==> src/rtl/seven_seg_capture_if.sv <==
// seven_seg_capture_if
//   Bundle between a multiplexed 7-segment display (or its driver) and the
//   capture block.
//   master: display side and frame consumer (drives seg_n, an_n, frame_ready)
//   slave : capture block (drives frame_valid, digits_out, digit_err, overrun)
//   seg_n       segment bus, active-low, bit0=a .. bit6=g
//   an_n        digit enables, active-low, bit k = digit k
//   frame_ready consumer accepts the frame while frame_valid is high
//   frame_valid digits_out/digit_err hold a complete frame
//   digits_out  digit k at [4k+3:4k]
//   digit_err   bit k set: digit k pattern was not a legal digit
//   overrun     one-cycle pulse when a completed frame was dropped
interface seven_seg_capture_if #(
  parameter int NUM_DIGITS = 4
);
  logic [6:0]              seg_n;
  logic [NUM_DIGITS-1:0]   an_n;
  logic                    frame_ready;
  logic                    frame_valid;
  logic [4*NUM_DIGITS-1:0] digits_out;
  logic [NUM_DIGITS-1:0]   digit_err;
  logic                    overrun;

  modport master (
    output seg_n, an_n, frame_ready,
    input  frame_valid, digits_out, digit_err, overrun
  );

  modport slave (
    input  seg_n, an_n, frame_ready,
    output frame_valid, digits_out, digit_err, overrun
  );
endinterface

==> src/rtl/seven_seg_capture.sv <==
// seven_seg_capture
//   Reads back a multiplexed 7-segment display. Synchronises the segment bus
//   and digit enables, waits for each digit pattern to be stable for
//   STABLE_CYCLES samples, decodes it to a nibble and assembles complete
//   NUM_DIGITS-digit frames offered over a valid/ready handshake.
//   clk  system clock, rising edge
//   rst  asynchronous reset, active-high
//   bus  slave side of seven_seg_capture_if (see interface header)
module seven_seg_capture #(
  parameter int NUM_DIGITS    = 4,
  parameter int STABLE_CYCLES = 8
) (
  input  logic               clk,
  input  logic               rst,
  seven_seg_capture_if.slave bus
);
  localparam int CW = $clog2(STABLE_CYCLES + 1);
  localparam int IW = (NUM_DIGITS > 1) ? $clog2(NUM_DIGITS) : 1;
  localparam logic [CW-1:0] C_STABLE = CW'(STABLE_CYCLES);
  localparam logic [CW-1:0] C_PRE    = CW'(STABLE_CYCLES - 1);

  logic [6:0]              r_seg_s1, r_seg_s2, r_seg_prev;
  logic [NUM_DIGITS-1:0]   r_an_s1, r_an_s2, r_an_prev;
  logic [CW-1:0]           r_count;
  logic [NUM_DIGITS-1:0]   r_seen;
  logic [4*NUM_DIGITS-1:0] r_shadow_digits;
  logic [NUM_DIGITS-1:0]   r_shadow_err;
  logic                    r_frame_valid;
  logic [4*NUM_DIGITS-1:0] r_digits;
  logic [NUM_DIGITS-1:0]   r_err;
  logic                    r_overrun;

  logic                    w_eligible;
  logic                    w_same;
  logic                    w_capture;
  logic                    w_complete;
  logic [IW-1:0]           w_slot;
  logic [3:0]              w_nibble;
  logic                    w_bad;
  logic [CW-1:0]           w_count_next;
  logic [NUM_DIGITS-1:0]   w_seen_next;

  // Two-flop synchroniser plus one more stage holding the previous sample
  // for the stability comparison.
  always_ff @(posedge clk or posedge rst) begin
    if (rst) begin
      r_seg_s1   <= '1;
      r_seg_s2   <= '1;
      r_seg_prev <= '1;
      r_an_s1    <= '1;
      r_an_s2    <= '1;
      r_an_prev  <= '1;
    end else begin
      r_seg_s1   <= bus.seg_n;
      r_seg_s2   <= r_seg_s1;
      r_seg_prev <= r_seg_s2;
      r_an_s1    <= bus.an_n;
      r_an_s2    <= r_an_s1;
      r_an_prev  <= r_an_s2;
    end
  end

  // Only a single active enable identifies a digit; blanking and overlap
  // (two or more enables low) are both ignored.
  assign w_eligible = $onehot(~r_an_s2);
  assign w_same     = (r_seg_s2 == r_seg_prev) && (r_an_s2 == r_an_prev);
  assign w_capture  = w_eligible && w_same && (r_count == C_PRE);
  assign w_complete = &r_seen;

  always_comb begin
    w_slot = '0;
    for (int k = 0; k < NUM_DIGITS; k++) begin
      if (!r_an_s2[k]) w_slot = IW'(k);
    end
  end

  always_comb begin
    w_bad = 1'b0;
    case (r_seg_s2)
      7'b1000000: w_nibble = 4'h0;
      7'b1111001: w_nibble = 4'h1;
      7'b0100100: w_nibble = 4'h2;
      7'b0110000: w_nibble = 4'h3;
      7'b0011001: w_nibble = 4'h4;
      7'b0010010: w_nibble = 4'h5;
      7'b0000010: w_nibble = 4'h6;
      7'b1011000: w_nibble = 4'h7;
      7'b0000000: w_nibble = 4'h8;
      7'b0010000: w_nibble = 4'h9;
      7'b1111111: w_nibble = 4'hF;
      default: begin
        w_nibble = 4'hE;
        w_bad    = 1'b1;
      end
    endcase
  end

  // Saturating at STABLE_CYCLES means the capture compare (STABLE-1 ->
  // STABLE) fires once per stable period.
  always_comb begin
    w_count_next = '0;
    if (w_eligible) begin
      if (!w_same)                  w_count_next = CW'(1);
      else if (r_count == C_STABLE) w_count_next = C_STABLE;
      else                          w_count_next = r_count + 1'b1;
    end
  end

  // A capture on the same edge the frame is offered starts the next frame.
  always_comb begin
    w_seen_next = w_complete ? '0 : r_seen;
    if (w_capture) w_seen_next[w_slot] = 1'b1;
  end

  always_ff @(posedge clk or posedge rst) begin
    if (rst) begin
      r_count         <= '0;
      r_seen          <= '0;
      r_shadow_digits <= '0;
      r_shadow_err    <= '0;
    end else begin
      r_count <= w_count_next;
      r_seen  <= w_seen_next;
      if (w_capture) begin
        r_shadow_digits[w_slot*4 +: 4] <= w_nibble;
        r_shadow_err[w_slot]           <= w_bad;
      end
    end
  end

  always_ff @(posedge clk or posedge rst) begin
    if (rst) begin
      r_frame_valid <= 1'b0;
      r_digits      <= '0;
      r_err         <= '0;
      r_overrun     <= 1'b0;
    end else begin
      r_overrun <= 1'b0;
      if (w_complete) begin
        if (!r_frame_valid || bus.frame_ready) begin
          r_digits      <= r_shadow_digits;
          r_err         <= r_shadow_err;
          r_frame_valid <= 1'b1;
        end else begin
          r_overrun <= 1'b1;
        end
      end else if (r_frame_valid && bus.frame_ready) begin
        r_frame_valid <= 1'b0;
      end
    end
  end

  assign bus.frame_valid = r_frame_valid;
  assign bus.digits_out  = r_digits;
  assign bus.digit_err   = r_err;
  assign bus.overrun     = r_overrun;
endmodule
==> src/flat_wrapper.sv <==
// flat-port wrapper written by rule: the top's interface ports become plain ports
module seven_seg_capture_flat 
#(
  parameter int NUM_DIGITS    = 4,
  parameter int STABLE_CYCLES = 8
)
  (clk, rst, bus_seg_n, bus_an_n, bus_frame_ready, bus_frame_valid, bus_digits_out, bus_digit_err, bus_overrun);
  seven_seg_capture_if #(.NUM_DIGITS(NUM_DIGITS)) bus_i ();
  input  logic clk;
  input  logic rst;
  input wire logic [$bits(bus_i.seg_n)-1:0] bus_seg_n;
  input wire logic [$bits(bus_i.an_n)-1:0] bus_an_n;
  input wire logic [$bits(bus_i.frame_ready)-1:0] bus_frame_ready;
  output wire logic [$bits(bus_i.frame_valid)-1:0] bus_frame_valid;
  output wire logic [$bits(bus_i.digits_out)-1:0] bus_digits_out;
  output wire logic [$bits(bus_i.digit_err)-1:0] bus_digit_err;
  output wire logic [$bits(bus_i.overrun)-1:0] bus_overrun;
  assign bus_i.seg_n = bus_seg_n;
  assign bus_i.an_n = bus_an_n;
  assign bus_i.frame_ready = bus_frame_ready;
  assign bus_frame_valid = bus_i.frame_valid;
  assign bus_digits_out = bus_i.digits_out;
  assign bus_digit_err = bus_i.digit_err;
  assign bus_overrun = bus_i.overrun;
  seven_seg_capture #(.NUM_DIGITS(NUM_DIGITS), .STABLE_CYCLES(STABLE_CYCLES)) u_core (.clk(clk), .rst(rst), .bus(bus_i));
endmodule
==> config.mk <==
export PLATFORM = ihp-sg13g2
export DESIGN_NAME = seven_seg_capture_flat
export DESIGN_NICKNAME = d
export VERILOG_FILES = /design/src/rtl/seven_seg_capture_if.sv /design/src/rtl/seven_seg_capture.sv /design/src/flat_wrapper.sv
export SDC_FILE = /design/constraint.sdc
export NUM_CORES = 1
export LEC_CHECK = 0
export CAP_MARGIN = 20
export CORE_MARGIN = 24
export CORE_UTILIZATION = 40
export CTS_CLUSTER_SIZE = 8
export DETAILED_ROUTE_END_ITERATION = 8
export DONT_BUFFER_PORTS = 1
export HOLD_SLACK_MARGIN = 0.08
export PLACE_DENSITY = 0.63
export RECOVER_POWER = 100
export SYNTH_ARGS = -nofsm -noshare
export SYNTH_HDL_FRONTEND = slang
export SYNTH_SLANG_ARGS = --single-unit
==> constraint.sdc <==
create_clock -name clk -period 4.05 [get_ports clk]
set_clock_uncertainty 0.15 [all_clocks]
set_input_delay 1.0125 -clock clk [delete_from_list [all_inputs] [get_ports clk]]
set_output_delay 1.0125 -clock clk [all_outputs]
set_load 0.02 [all_outputs]
# Word level (Yosys, flattened, before mapping)

Cells that the tools add are included.

Input bits: 14
Register bits: 83
Logic and storage cells: 73
Output and inout port bits: 22

Equal/unequal tests: 16
$add $sub $neg: 5
Reductions and logical operators: 13
Muxes and demuxes: 19
Shift operators: 2
$lt $le $gt $ge: 2
Bitwise logic cells: 2

Operators by type and width:

| operator                                                                 | number |
|---|---|
| 4-bit one-hot mux with 11 select lines                                   | 1 |
| 4-bit negation with 34-bit output                                        | 1 |
| 4-bit by 34-bit variable shift with 16-bit output (first input constant) | 1 |
| 4-bit by 34-bit indexed part select with 16-bit output                   | 1 |
| 7-bit == test (second input constant)                                    | 4 |
| 7-bit by 5-bit == test with 1-bit output (second input constant)         | 3 |
| 4-bit 2-to-1 mux                                                         | 5 |
| 16-bit bitwise mux                                                       | 1 |
| 7-bit by 6-bit == test with 1-bit output (second input constant)         | 2 |
| 11-bit OR reduction                                                      | 1 |
| 1-bit 2-to-1 mux                                                         | 8 |
| 7-bit by 2-bit == test with 1-bit output (second input constant)         | 1 |
| 7-bit == test                                                            | 1 |
| 7-bit logical NOT                                                        | 1 |
| 1-bit logical AND                                                        | 5 |
| 5-bit AND reduction                                                      | 1 |
| 1-bit by 1-bit adder with 2-bit output                                   | 2 |
| 4-bit by 1-bit adder with 4-bit output (second input constant)           | 1 |
| 4-bit bitwise mux                                                        | 1 |
| 4-bit by 3-bit == test with 1-bit output (second input constant)         | 1 |
| 4-bit == test                                                            | 1 |
| 4-bit == test (second input constant)                                    | 1 |
| 2-bit 2-to-1 mux                                                         | 2 |
| 4-bit inverter                                                           | 1 |
| 12 further kinds                                                         | 12 |

# Logic depth before layout (Yosys ltp)

Gate-level depths: netlist (run 1).

Word-level depth: 9
Depth in mapped cells: 7
Mapped depth without buffers: 6

# Worst setup path before layout (run 1)

Ideal clock, no wire load.

Path kind: input to register
From: in bus_frame_ready
To: reg u_core.r_err[0] (netlist: u_core.bus.digit_err[0])
Data arrival time: 1.616 ns
Stages: 4
Setup time: 0.122 ns
Slack: 2.162 ns
Data required time: 3.778 ns
Path buffers: 1
Path through: nand2b_1 > nor2b_1 > buf_1 > mux2_1

Cells in the longest elaborated chain, start to end: 2

RTL lines:

| what                          | RTL line                 | RTL |
|---|---|---|
| start, declared               | flat_wrapper.sv:13       | `input wire logic [$bits(bus_i.frame_ready)-1:0] bus_frame_ready;` |
| 1-bit logical OR              | seven_seg_capture.sv:140 | `if (!r_frame_valid \|\| bus.frame_ready) begin` |
| 5-bit AND reduction (no line) | --                       |  |
| end signal, assigned          | seven_seg_capture.sv:142 | `r_err <= r_shadow_err;` |
| end, declared                 | seven_seg_capture.sv:30  | `logic [NUM_DIGITS-1:0] r_err;` |

No other way between the ends.
A chain may end at the register's enable or synchronous reset.

# Worst setup path in the final report (run 1)

From: in bus_frame_ready
To: reg u_core.r_digits[1] (netlist: u_core.bus.digits_out[1])

Cells in the longest elaborated chain, start to end: 2

RTL lines:

| what                          | RTL line                 | RTL |
|---|---|---|
| 1-bit logical OR              | seven_seg_capture.sv:140 |  |
| 5-bit AND reduction (no line) | --                       |  |
| end signal, assigned          | seven_seg_capture.sv:141 | `r_digits <= r_shadow_digits;` |
| end, declared                 | seven_seg_capture.sv:29  | `logic [4*NUM_DIGITS-1:0] r_digits;` |

No other way between the ends.

==> results.json, run 1 <==
{
  "power_frac_comb_pct": 2.4,
  "fin_setup_tns_ps": 0,
  "core_mm2": 0.01434,
  "vdd_drop_max_mv": 3.123,
  "timing.rr.start": "u_core.r_seen[3]",
  "yosys.area_share.simple_pct": 9.734,
  "n_fill_cell": 806,
  "first_pass_iters": 4,
  "setup_viol_count_final": 0,
  "rows": 31,
  "portBuffers": 0,
  "cp-endpoint": "u_core.bus.digits_out[1]",
  "synth_xor_xnor_area_share_pct": 4.111,
  "die_h_um": 170.5,
  "path_cells": "nand2b_1, nor2b_1, buf_1, buf_1, mux2_1",
  "grt_pass1_vias": 1933,
  "totalWireLength_mm": 7.667,
  "rr_endpoint": "u_core.bus.digits_out[1]",
  "drt-vias-per-instance": 5.878,
  "ant_nets": 0,
  "layout_commonest_cell": "dfrbpq_1",
  "track_usage_pct": 3.992,
  "cp_max_fo": 8,
  "fin_cells": 296,
  "cts-root-buf": "buf_4",
  "synth-compound-area-share_pct": 2.930,
  "crit_path_end_kind": "flip-flop",
  "drc_errors": 0,
  "r2r_slack_ps": 2180,
  "drtIter0Drc": 70,
  "cp.arrival_ps": 2130,
  "layout_common_cells": "dfrbpq_1, mux2_1, inv_1",
  "die_x_um": 170.5,
  "antenna_found_initial": 0,
  "outcome": "finished, violations left",
  "max_stage_delay_ps": 340,
  "clock_power_share_pct": 30.7,
  "syn_nets": 259,
  "synth_mux_area_share_pct": 11.19,
  "crit_start": "bus_frame_ready",
  "cts_resized": 0,
  "grt_pass1_wl_mm": 12.74,
  "slew_violations": 0,
  "power.total_w": 0.001675,
  "clock.fmax_mhz": 485.4,
  "rsz0062_at_grt": "no",
  "finalCritPeriodShare_pct": 50.87,
  "powerDensity_mw_per_mm2": 253.3,
  "cts_buffers": 17,
  "cts_tree": "built",
  "finalHoldViolCount": 0,
  "clock_latency_ps": 330,
  "internal-power_w": 0.001438,
  "min_path_type": "reg -> reg",
  "switching_share_pct": 14.10,
  "start_kind": "input pin",
  "ff2ff_path_depth": 5,
  "cts_setup_buffers": 0,
  "synth_cells": 245,
  "start_util_pct": 41.85,
  "post-place-cells": 255,
  "area_growth_syn_to_layout_pct": 10.19,
  "htreeDepth": 4,
  "dp_hpwl_mm": 5.574,
  "syn_avg_cell_area_um2": 24.50,
  "worstHoldStart": "u_core.r_seg_s2[2]",
  "taps": 0,
  "slowest_stage": "nor2b_1",
  "worstPathRequired_ps": 4120,
  "synth-seq-cells": 83,
  "leakagePower_nw": 523.4,
  "path_delay_family": "buffers and inverters",
  "ys_types": 29,
  "grt_overflow": 0,
  "drive_gt1_share_pct": 6.081,
  "fin_util_pct": 46.11,
  "grt_max_degree": 17,
  "syn_area_mm2": 0.006002,
  "path_buf_inv": 2,
  "vias": 1740,
  "die_area_mm2": 0.02907,
  "critPathKind": "in -> reg",
  "drv_fanout": 1,
  "yosysWarningCount": 1,
  "cts_num_sinks": 83,
  "cts_buffer_depth": 2,
  "place_congestion": 0.5163,
  "tightest_slew_ps": 497.6,
  "fin_crit_ps": 2060,
  "yosysSeqAreaShare_pct": 67.75,
  "clk_pin_slew_ps": 30,
  "cp.depth": 5,
  "violations": "fanout limit",
  "wire_per_inst_um": 25.90,
  "crit_path_frequent_cell": "buf_1",
  "p_sw_w": 0.0002361,
  "hold_buffers": 11,
  "synth_comb_area_leader": "multiplexers",
  "fin_nets": 299,
  "ios": 36,
  "p_seq_share_pct": 66.9,
  "max_slew_margin_pct": 80.15,
  "holdWs_ps": 80.49,
  "drv_cap": 0,
  "antenna-diode-count": 0
}
==> worst min path at each step <==
stage / end / slack, ps / cells after the start
after floorplan: u_core.r_an_s2[0] / 30 / 0
after global placement: u_core.r_seg_s2[3] / 30 / 0
after detailed placement: u_core.r_an_s2[1] / 30 / 0
after CTS: u_core.r_seg_prev[2] / 90 / 0
after global routing: u_core.r_seg_prev[2] / 90 / 0
final: u_core.r_seg_prev[2] / 80 / 0
==> power groups by stage <==
stage / combinational, W / sequential [W] / clock, W
2_1_floorplan: 0.0000290 / 0.00113 / 0
5_1_grt: 0.0000443 / 0.00112 / 0.000564
4_1_cts: 0.0000401 / 0.00112 / 0.000529
6_report: 0.0000395 / 0.00112 / 0.000515
3_5_place_dp: 0.0000338 / 0.00113 / 0
3_3_place_gp: 0.0000331 / 0.00113 / 0
==> worst register-to-register path, stage by stage, from the launching register on <==
cell      delay, ps
dfrbpq_1        190
nand4_1         300
nor2b_1         410
buf_1           250
buf_1           240
mux2_1          200
==> Yosys cell counts, drive strengths merged <==
library cell | n | area [µm²]
nor3 | 9 | 96.16
nand3 | 5 | 45.36
nand2 | 10 | 72.58
dfrbpq | 83 | 4066
mux2 | 37 | 671.3
nor4 | 4 | 54.43
a21o | 2 | 25.40
inv | 19 | 103.4
and2 | 5 | 45.36
nand2b | 3 | 27.22
o21ai | 8 | 72.58
xnor2 | 15 | 217.7
a22oi | 3 | 32.55
and3 | 1 | 12.70
buf | 9 | 154.2
nor2 | 9 | 65.32
a21oi | 5 | 45.36
nor2b | 6 | 54.43
xor2 | 2 | 29.03
nand3b | 1 | 12.70
nand4 | 7 | 76.20
or3 | 1 | 12.70
or2 | 1 | 9.072
==> per-layer routing <==
layer / routed length (µm) / share of wire (%) / vias to the layer above / track usage, %
Metal2: 3978 / 52 / 747 / 9.545
Metal3: 3663 / 48 / 10 / 6.711
Metal4: 25 / 0.33 / 0 / 0
Metal5: 0 / 0 / - / 0
Metal1: - / - / 983 / -
==> state kept, by name, summed over array words and instances, names as in the netlist, 4 cells and up <==
name and cells:
u_core.r_an_prev 4, u_core.r_count 4, u_core.r_seg_s2 7, u_core.r_shadow_digits 16, u_core.r_an_s1 4, u_core.r_shadow_err 4, u_core.r_seg_prev 7, u_core.bus.digits_out 16
u_core.r_an_s2 4, u_core.r_seen 4, u_core.bus.digit_err 4, u_core.r_seg_s1 7
==> final cells by class <==
class / count / area [µm²] / area share, %
Timing Repair Buffer: 30 / 317.5 / 4.801
Inverter: 19 / 103.4 / 1.564
Clock buffer: 17 / 391.9 / 5.926
Clock inverter: 13 / 70.76 / 1.070
Multi-Input combinational cell: 134 / 1664 / 25.16
Sequential cell: 83 / 4066 / 61.48
==> kinds of logic (layout without fill, tap and decap cells) <==
family                    after synthesis  after routing
AOI/OAI and AO/OA                      18             18
xor gates and xnor gates               17             17
buffers and inverters                  28             79
DFF                                    83             83
muxes                                  37             37
and+or+nand+nor                        62             62
==> stage by stage <==
step	setup slack [ps]	cell area (µm²)
floorplan	1242	6002
global placement	1653	5986
detailed placement	1631	5986
CTS	1978	6628
global route	1883	6613
finish	1990	6613
Power figures use the tool's default switching activity.
==> run 2: changes to the inputs <==
==> constraint.sdc (replaced) <==
create_clock -name clk -period 2 [get_ports clk]
set_clock_uncertainty 0.15 [all_clocks]
set_input_delay 0.5 -clock clk [delete_from_list [all_inputs] [get_ports clk]]
set_output_delay 0.5 -clock clk [all_outputs]
set_load 0.02 [all_outputs]
==> results.json, run 2 (same netlist as run 1, synthesis figures left out) <==
{
  "outcome": "finished, violations left",
  "violations": "fanout limit",
  "crit_start": "u_core.r_an_s2[0]",
  "die_x_um": 170.5,
  "ant_nets": 0,
  "die_h_um": 170.5,
  "layout_commonest_cell": "dfrbpq_1",
  "cp_max_fo": 8,
  "cts_buffer_depth": 2,
  "fin_util_pct": 47.67,
  "drv_cap": 0,
  "rsz0062_at_grt": "no",
  "rows": 31,
  "fin_setup_tns_ps": 0,
  "clock.fmax_mhz": 589.7,
  "fin_crit_ps": 1696,
  "dp_hpwl_mm": 5.782,
  "timing.rr.start": "u_core.r_an_s2[0]",
  "fin_cells": 313,
  "ff2ff_path_depth": 7,
  "drt-vias-per-instance": 5.936,
  "tightest_slew_ps": 332.7,
  "n_fill_cell": 790,
  "holdWs_ps": 79.59,
  "first_pass_iters": 4,
  "grt_max_degree": 17,
  "leakagePower_nw": 514.6,
  "die_area_mm2": 0.02907,
  "grt_overflow": 0,
  "worstHoldPathCells": 0,
  "htreeDepth": 4,
  "max_slew_margin_pct": 86.73,
  "whs_endpoint": "u_core.r_seg_prev[2]",
  "finalCritPeriodShare_pct": 84.79,
  "wire_per_inst_um": 25.38,
  "slew_violations": 0,
  "start_util_pct": 41.85,
  "powerDensity_mw_per_mm2": 499.8,
  "antenna_found_initial": 0,
  "clock_latency_ps": 340,
  "core_mm2": 0.01434,
  "cts_buffers": 17,
  "cts-root-buf": "buf_4",
  "totalWireLength_mm": 7.943,
  "cts_tree": "built",
  "worstHoldStart": "u_core.r_seg_s2[2]",
  "drive_gt1_share_pct": 5.751,
  "grt_pass1_vias": 2032,
  "portBuffers": 0,
  "start_kind": "flip-flop",
  "layout_common_cells": "dfrbpq_1, mux2_1, inv_1",
  "setup_viol_count_final": 0,
  "track_usage_pct": 4.075,
  "drv_fanout": 1,
  "grt_pass1_wl_mm": 12.98,
  "place_congestion": 0.5144,
  "cts_num_sinks": 83,
  "vdd_drop_max_mv": 7.298,
  "min_path_type": "reg -> reg",
  "r2r_slack_ps": 300,
  "cp.arrival_ps": 1760,
  "ios": 36,
  "finalHoldViolCount": 0,
  "clk_pin_slew_ps": 30,
  "antenna-diode-count": 0,
  "fin_nets": 316,
  "critPathKind": "reg -> reg",
  "worstPathRequired_ps": 2070,
  "post-place-cells": 261,
  "area_growth_syn_to_layout_pct": 13.91,
  "vias": 1858,
  "crit_path_end_kind": "flip-flop",
  "taps": 0,
  "drtIter0Drc": 86,
  "rr_endpoint": "u_core.r_shadow_err[3]",
  "drc_errors": 0
}
[run 2: per-stage QoR]
step	area, µm²	setup WS, ps	total power, W
floorplan	6004	419.1	0.002348
CTS	6855	402.0	0.003454
finish	6837	304.2	0.003417
global placement	6033	405.7	0.002361
global route	6837	155.1	0.003533
detailed placement	6033	407.5	0.002362
[run 2: metal layers]
layer	share of wire [%]	GRT usage, %	routed length (µm)	up-vias
Metal5	0	0	0	-
Metal3	49	7.219	3928	16
Metal1	-	-	-	1024
Metal4	0.77	0	61	0
Metal2	50	9.264	3953	818
[run 2: worst max path at each step]
stage | end | cells past startpoint | slack [ps]
after global routing | u_core.r_shadow_err[3] | 7 | 160
after CTS | u_core.r_shadow_digits[9] | 6 | 400
after detailed placement | u_core.bus.digits_out[1] | 4 | 410
after global placement | u_core.bus.digits_out[1] | 4 | 410
after floorplan | u_core.bus.digit_err[0] | 1 | 420
final | u_core.r_shadow_err[3] | 7 | 300
[run 2: power breakdown]
part	switching, W	internal (W)
Clock	0.000430	0.000623
Sequential	0.0000159	0.00225
Combinational	0.0000450	0.0000487
Total	0.000491	0.00293
[run 2: area by class of cell]
cell class	instances	area (µm²)	share of cell area, %
multi-input combinational	134	1664	24.34
clock inverter	13	70.76	1.035
inverter	19	103.4	1.513
timing repair buffer	47	540.7	7.909
clock buffer	17	391.9	5.732
sequential	83	4066	59.47
[run 2: what timing repair did]
item                      4_1_cts  5_1_grt
gates resized for setup         0        0
hold endpoints to repair       22        0
hold buffers                   22        0
setup buffers                   0        0
[run 2: worst max-delay path, cell delays in order, from the launching register on]
cell and delay [ps]:
dfrbpq_1 260, xnor2_1 130, nand4_1 130, nor3_1 300, buf_1 180, nand4_1 100, buf_1 170, mux2_1 160
==> run 3: changes to the inputs <==
--- a/config.mk
+++ b/config.mk
@@ -12,7 +12,7 @@
 export DETAILED_ROUTE_END_ITERATION = 8
 export DONT_BUFFER_PORTS = 1
 export HOLD_SLACK_MARGIN = 0.08
-export PLACE_DENSITY = 0.63
+export PLACE_DENSITY = 0.65
 export RECOVER_POWER = 100
 export SYNTH_ARGS = -nofsm -noshare
 export SYNTH_HDL_FRONTEND = slang
==> constraint.sdc (replaced) <==
create_clock -name clk -period 1.46 [get_ports clk]
set_clock_uncertainty 0.15 [all_clocks]
set_input_delay 0.365 -clock clk [delete_from_list [all_inputs] [get_ports clk]]
set_output_delay 0.365 -clock clk [all_outputs]
set_load 0.02 [all_outputs]
==> results.json, run 3 (same netlist as run 1, synthesis figures left out) <==
{
  "outcome": "finished, violations left",
  "violations": "fanout limit",
  "crit_start": "u_core.r_seg_s2[5]",
  "start_util_pct": 41.85,
  "cts_buffer_depth": 2,
  "vias": 2045,
  "drv_fanout": 1,
  "drive_gt1_share_pct": 11.40,
  "clock_latency_ps": 340,
  "worstPathRequired_ps": 1520,
  "core_mm2": 0.01434,
  "r2r_slack_ps": 50,
  "grt_max_degree": 17,
  "area_growth_syn_to_layout_pct": 20.47,
  "finalCritPeriodShare_pct": 96.89,
  "rr_endpoint": "u_core.r_shadow_digits[13]",
  "leakagePower_nw": 495.2,
  "min_path_type": "reg -> reg",
  "cts_tree": "built",
  "layout_common_cells": "dfrbpq_1, buf_1, mux2_1",
  "die_area_mm2": 0.02907,
  "finalHoldViolCount": 0,
  "taps": 0,
  "wire_per_inst_um": 25.35,
  "drv_cap": 0,
  "setup_viol_count_final": 0,
  "rsz0062_at_grt": "yes",
  "ff2ff_path_depth": 7,
  "cts_buffers": 17,
  "ant_nets": 0,
  "htreeDepth": 4,
  "portBuffers": 0,
  "power.total_w": 0.004698,
  "cp_max_fo": 8,
  "cts_num_sinks": 83,
  "layout_commonest_cell": "dfrbpq_1",
  "totalWireLength_mm": 8.898,
  "post-place-cells": 282,
  "ios": 36,
  "start_kind": "flip-flop",
  "die_h_um": 170.5,
  "vdd_drop_max_mv": 8.616,
  "die_x_um": 170.5,
  "drc_errors": 0,
  "dp_hpwl_mm": 6.094,
  "grt_overflow": 0,
  "place_congestion": 0.4944,
  "grt_pass1_wl_mm": 13.85,
  "clk_pin_slew_ps": 40,
  "grt_pass1_vias": 2127,
  "fin_cells": 351,
  "critPathKind": "reg -> reg",
  "drt-vias-per-instance": 5.826,
  "timing.rr.start": "u_core.r_seg_s2[5]",
  "antenna_found_initial": 0,
  "crit_path_end_kind": "flip-flop",
  "max_slew_margin_pct": 88.82,
  "worstHoldStart": "u_core.r_seg_s2[0]",
  "track_usage_pct": 4.321,
  "drtIter0Drc": 116,
  "whs_endpoint": "u_core.r_seg_prev[0]",
  "clock.fmax_mhz": 706.9,
  "fin_nets": 354,
  "worstHoldPathCells": 0,
  "slew_violations": 0,
  "rows": 31,
  "n_fill_cell": 772,
  "powerDensity_mw_per_mm2": 649.7,
  "first_pass_iters": 4,
  "antenna-diode-count": 0,
  "cp.arrival_ps": 1480,
  "fin_crit_ps": 1415,
  "tightest_slew_ps": 280.3,
  "cts-root-buf": "buf_4"
}
[run 3: changes by cell type in the layout (fill, tap and decap cells not counted), sizes merged]
cell	delta
dlygate4sd3	+1
buf	+37
[run 3: through the flow]
stage	utilization, %	setup TNS (ps)	area, µm²	hold slack [ps]	setup slack (ps)
2_1_floorplan	-	0	6004	33.58	14.12
3_3_place_gp	43.49	-250.1	6238	33.87	-30.74
3_5_place_dp	43.49	-579.1	6238	34.22	-52.61
4_1_cts	49.44	0	7091	112.2	7.167
5_1_grt	50.41	-485.1	7230	111.5	-45.32
6_report	50.41	0	7230	103.7	45.47
[run 3: metal layers]
metal,GRT usage [%],wire length (µm),vias up
Metal5,0,0,-
Metal2,11.28,5092,912
Metal4,0,138,0
Metal1,-,-,1103
Metal3,6.530,3667,30
[run 3: how the worst max path moves through the flow]
stage | endpoint | slack, ps | depth (start not counted)
4_1_cts | u_core.r_shadow_digits[15] | 7 | 6
6_report | u_core.r_shadow_digits[13] | 50 | 7
2_1_floorplan | u_core.bus.digit_err[0] | 10 | 1
5_1_grt | u_core.r_shadow_digits[1] | -50 | 7
3_3_place_gp | u_core.r_shadow_err[2] | -30 | 5
3_5_place_dp | u_core.r_shadow_digits[11] | -50 | 5
[run 3: worst max-delay path: stages, from the launching register on]
cell	delay, ps
dfrbpq_2	230
xnor2_1	130
nand4_1	150
nor3_2	130
buf_2	130
nand4_1	110
buf_4	130
mux2_1	130
[run 3: where the power goes]
group / switching (W) / internal [W]
combinational: 0.0000734 / 0.0000779
sequential: 0.0000202 / 0.00309
clock: 0.000582 / 0.000852
total: 0.000676 / 0.00402
[run 3: layout make-up]
cell class	instances	area, µm²	area share (%)
multi-input combinational	134	1718	23.76
clock inverter	13	70.76	0.9787
inverter	19	103.4	1.430
sequential	83	4075	56.36
timing repair buffer	85	870.9	12.05
clock buffer	17	391.9	5.420
[run 3: timing repair]
item / 4_1_cts / 5_1_grt
resized for setup: 4 / 12
endpoints found under the setup margin: 20 / 27
pin swaps: 1 / 7
cloned: 0 / 0
setup buffers: 1 / 15
hold buffers: 23 / 0
endpoints found under the hold margin: 24 / 0
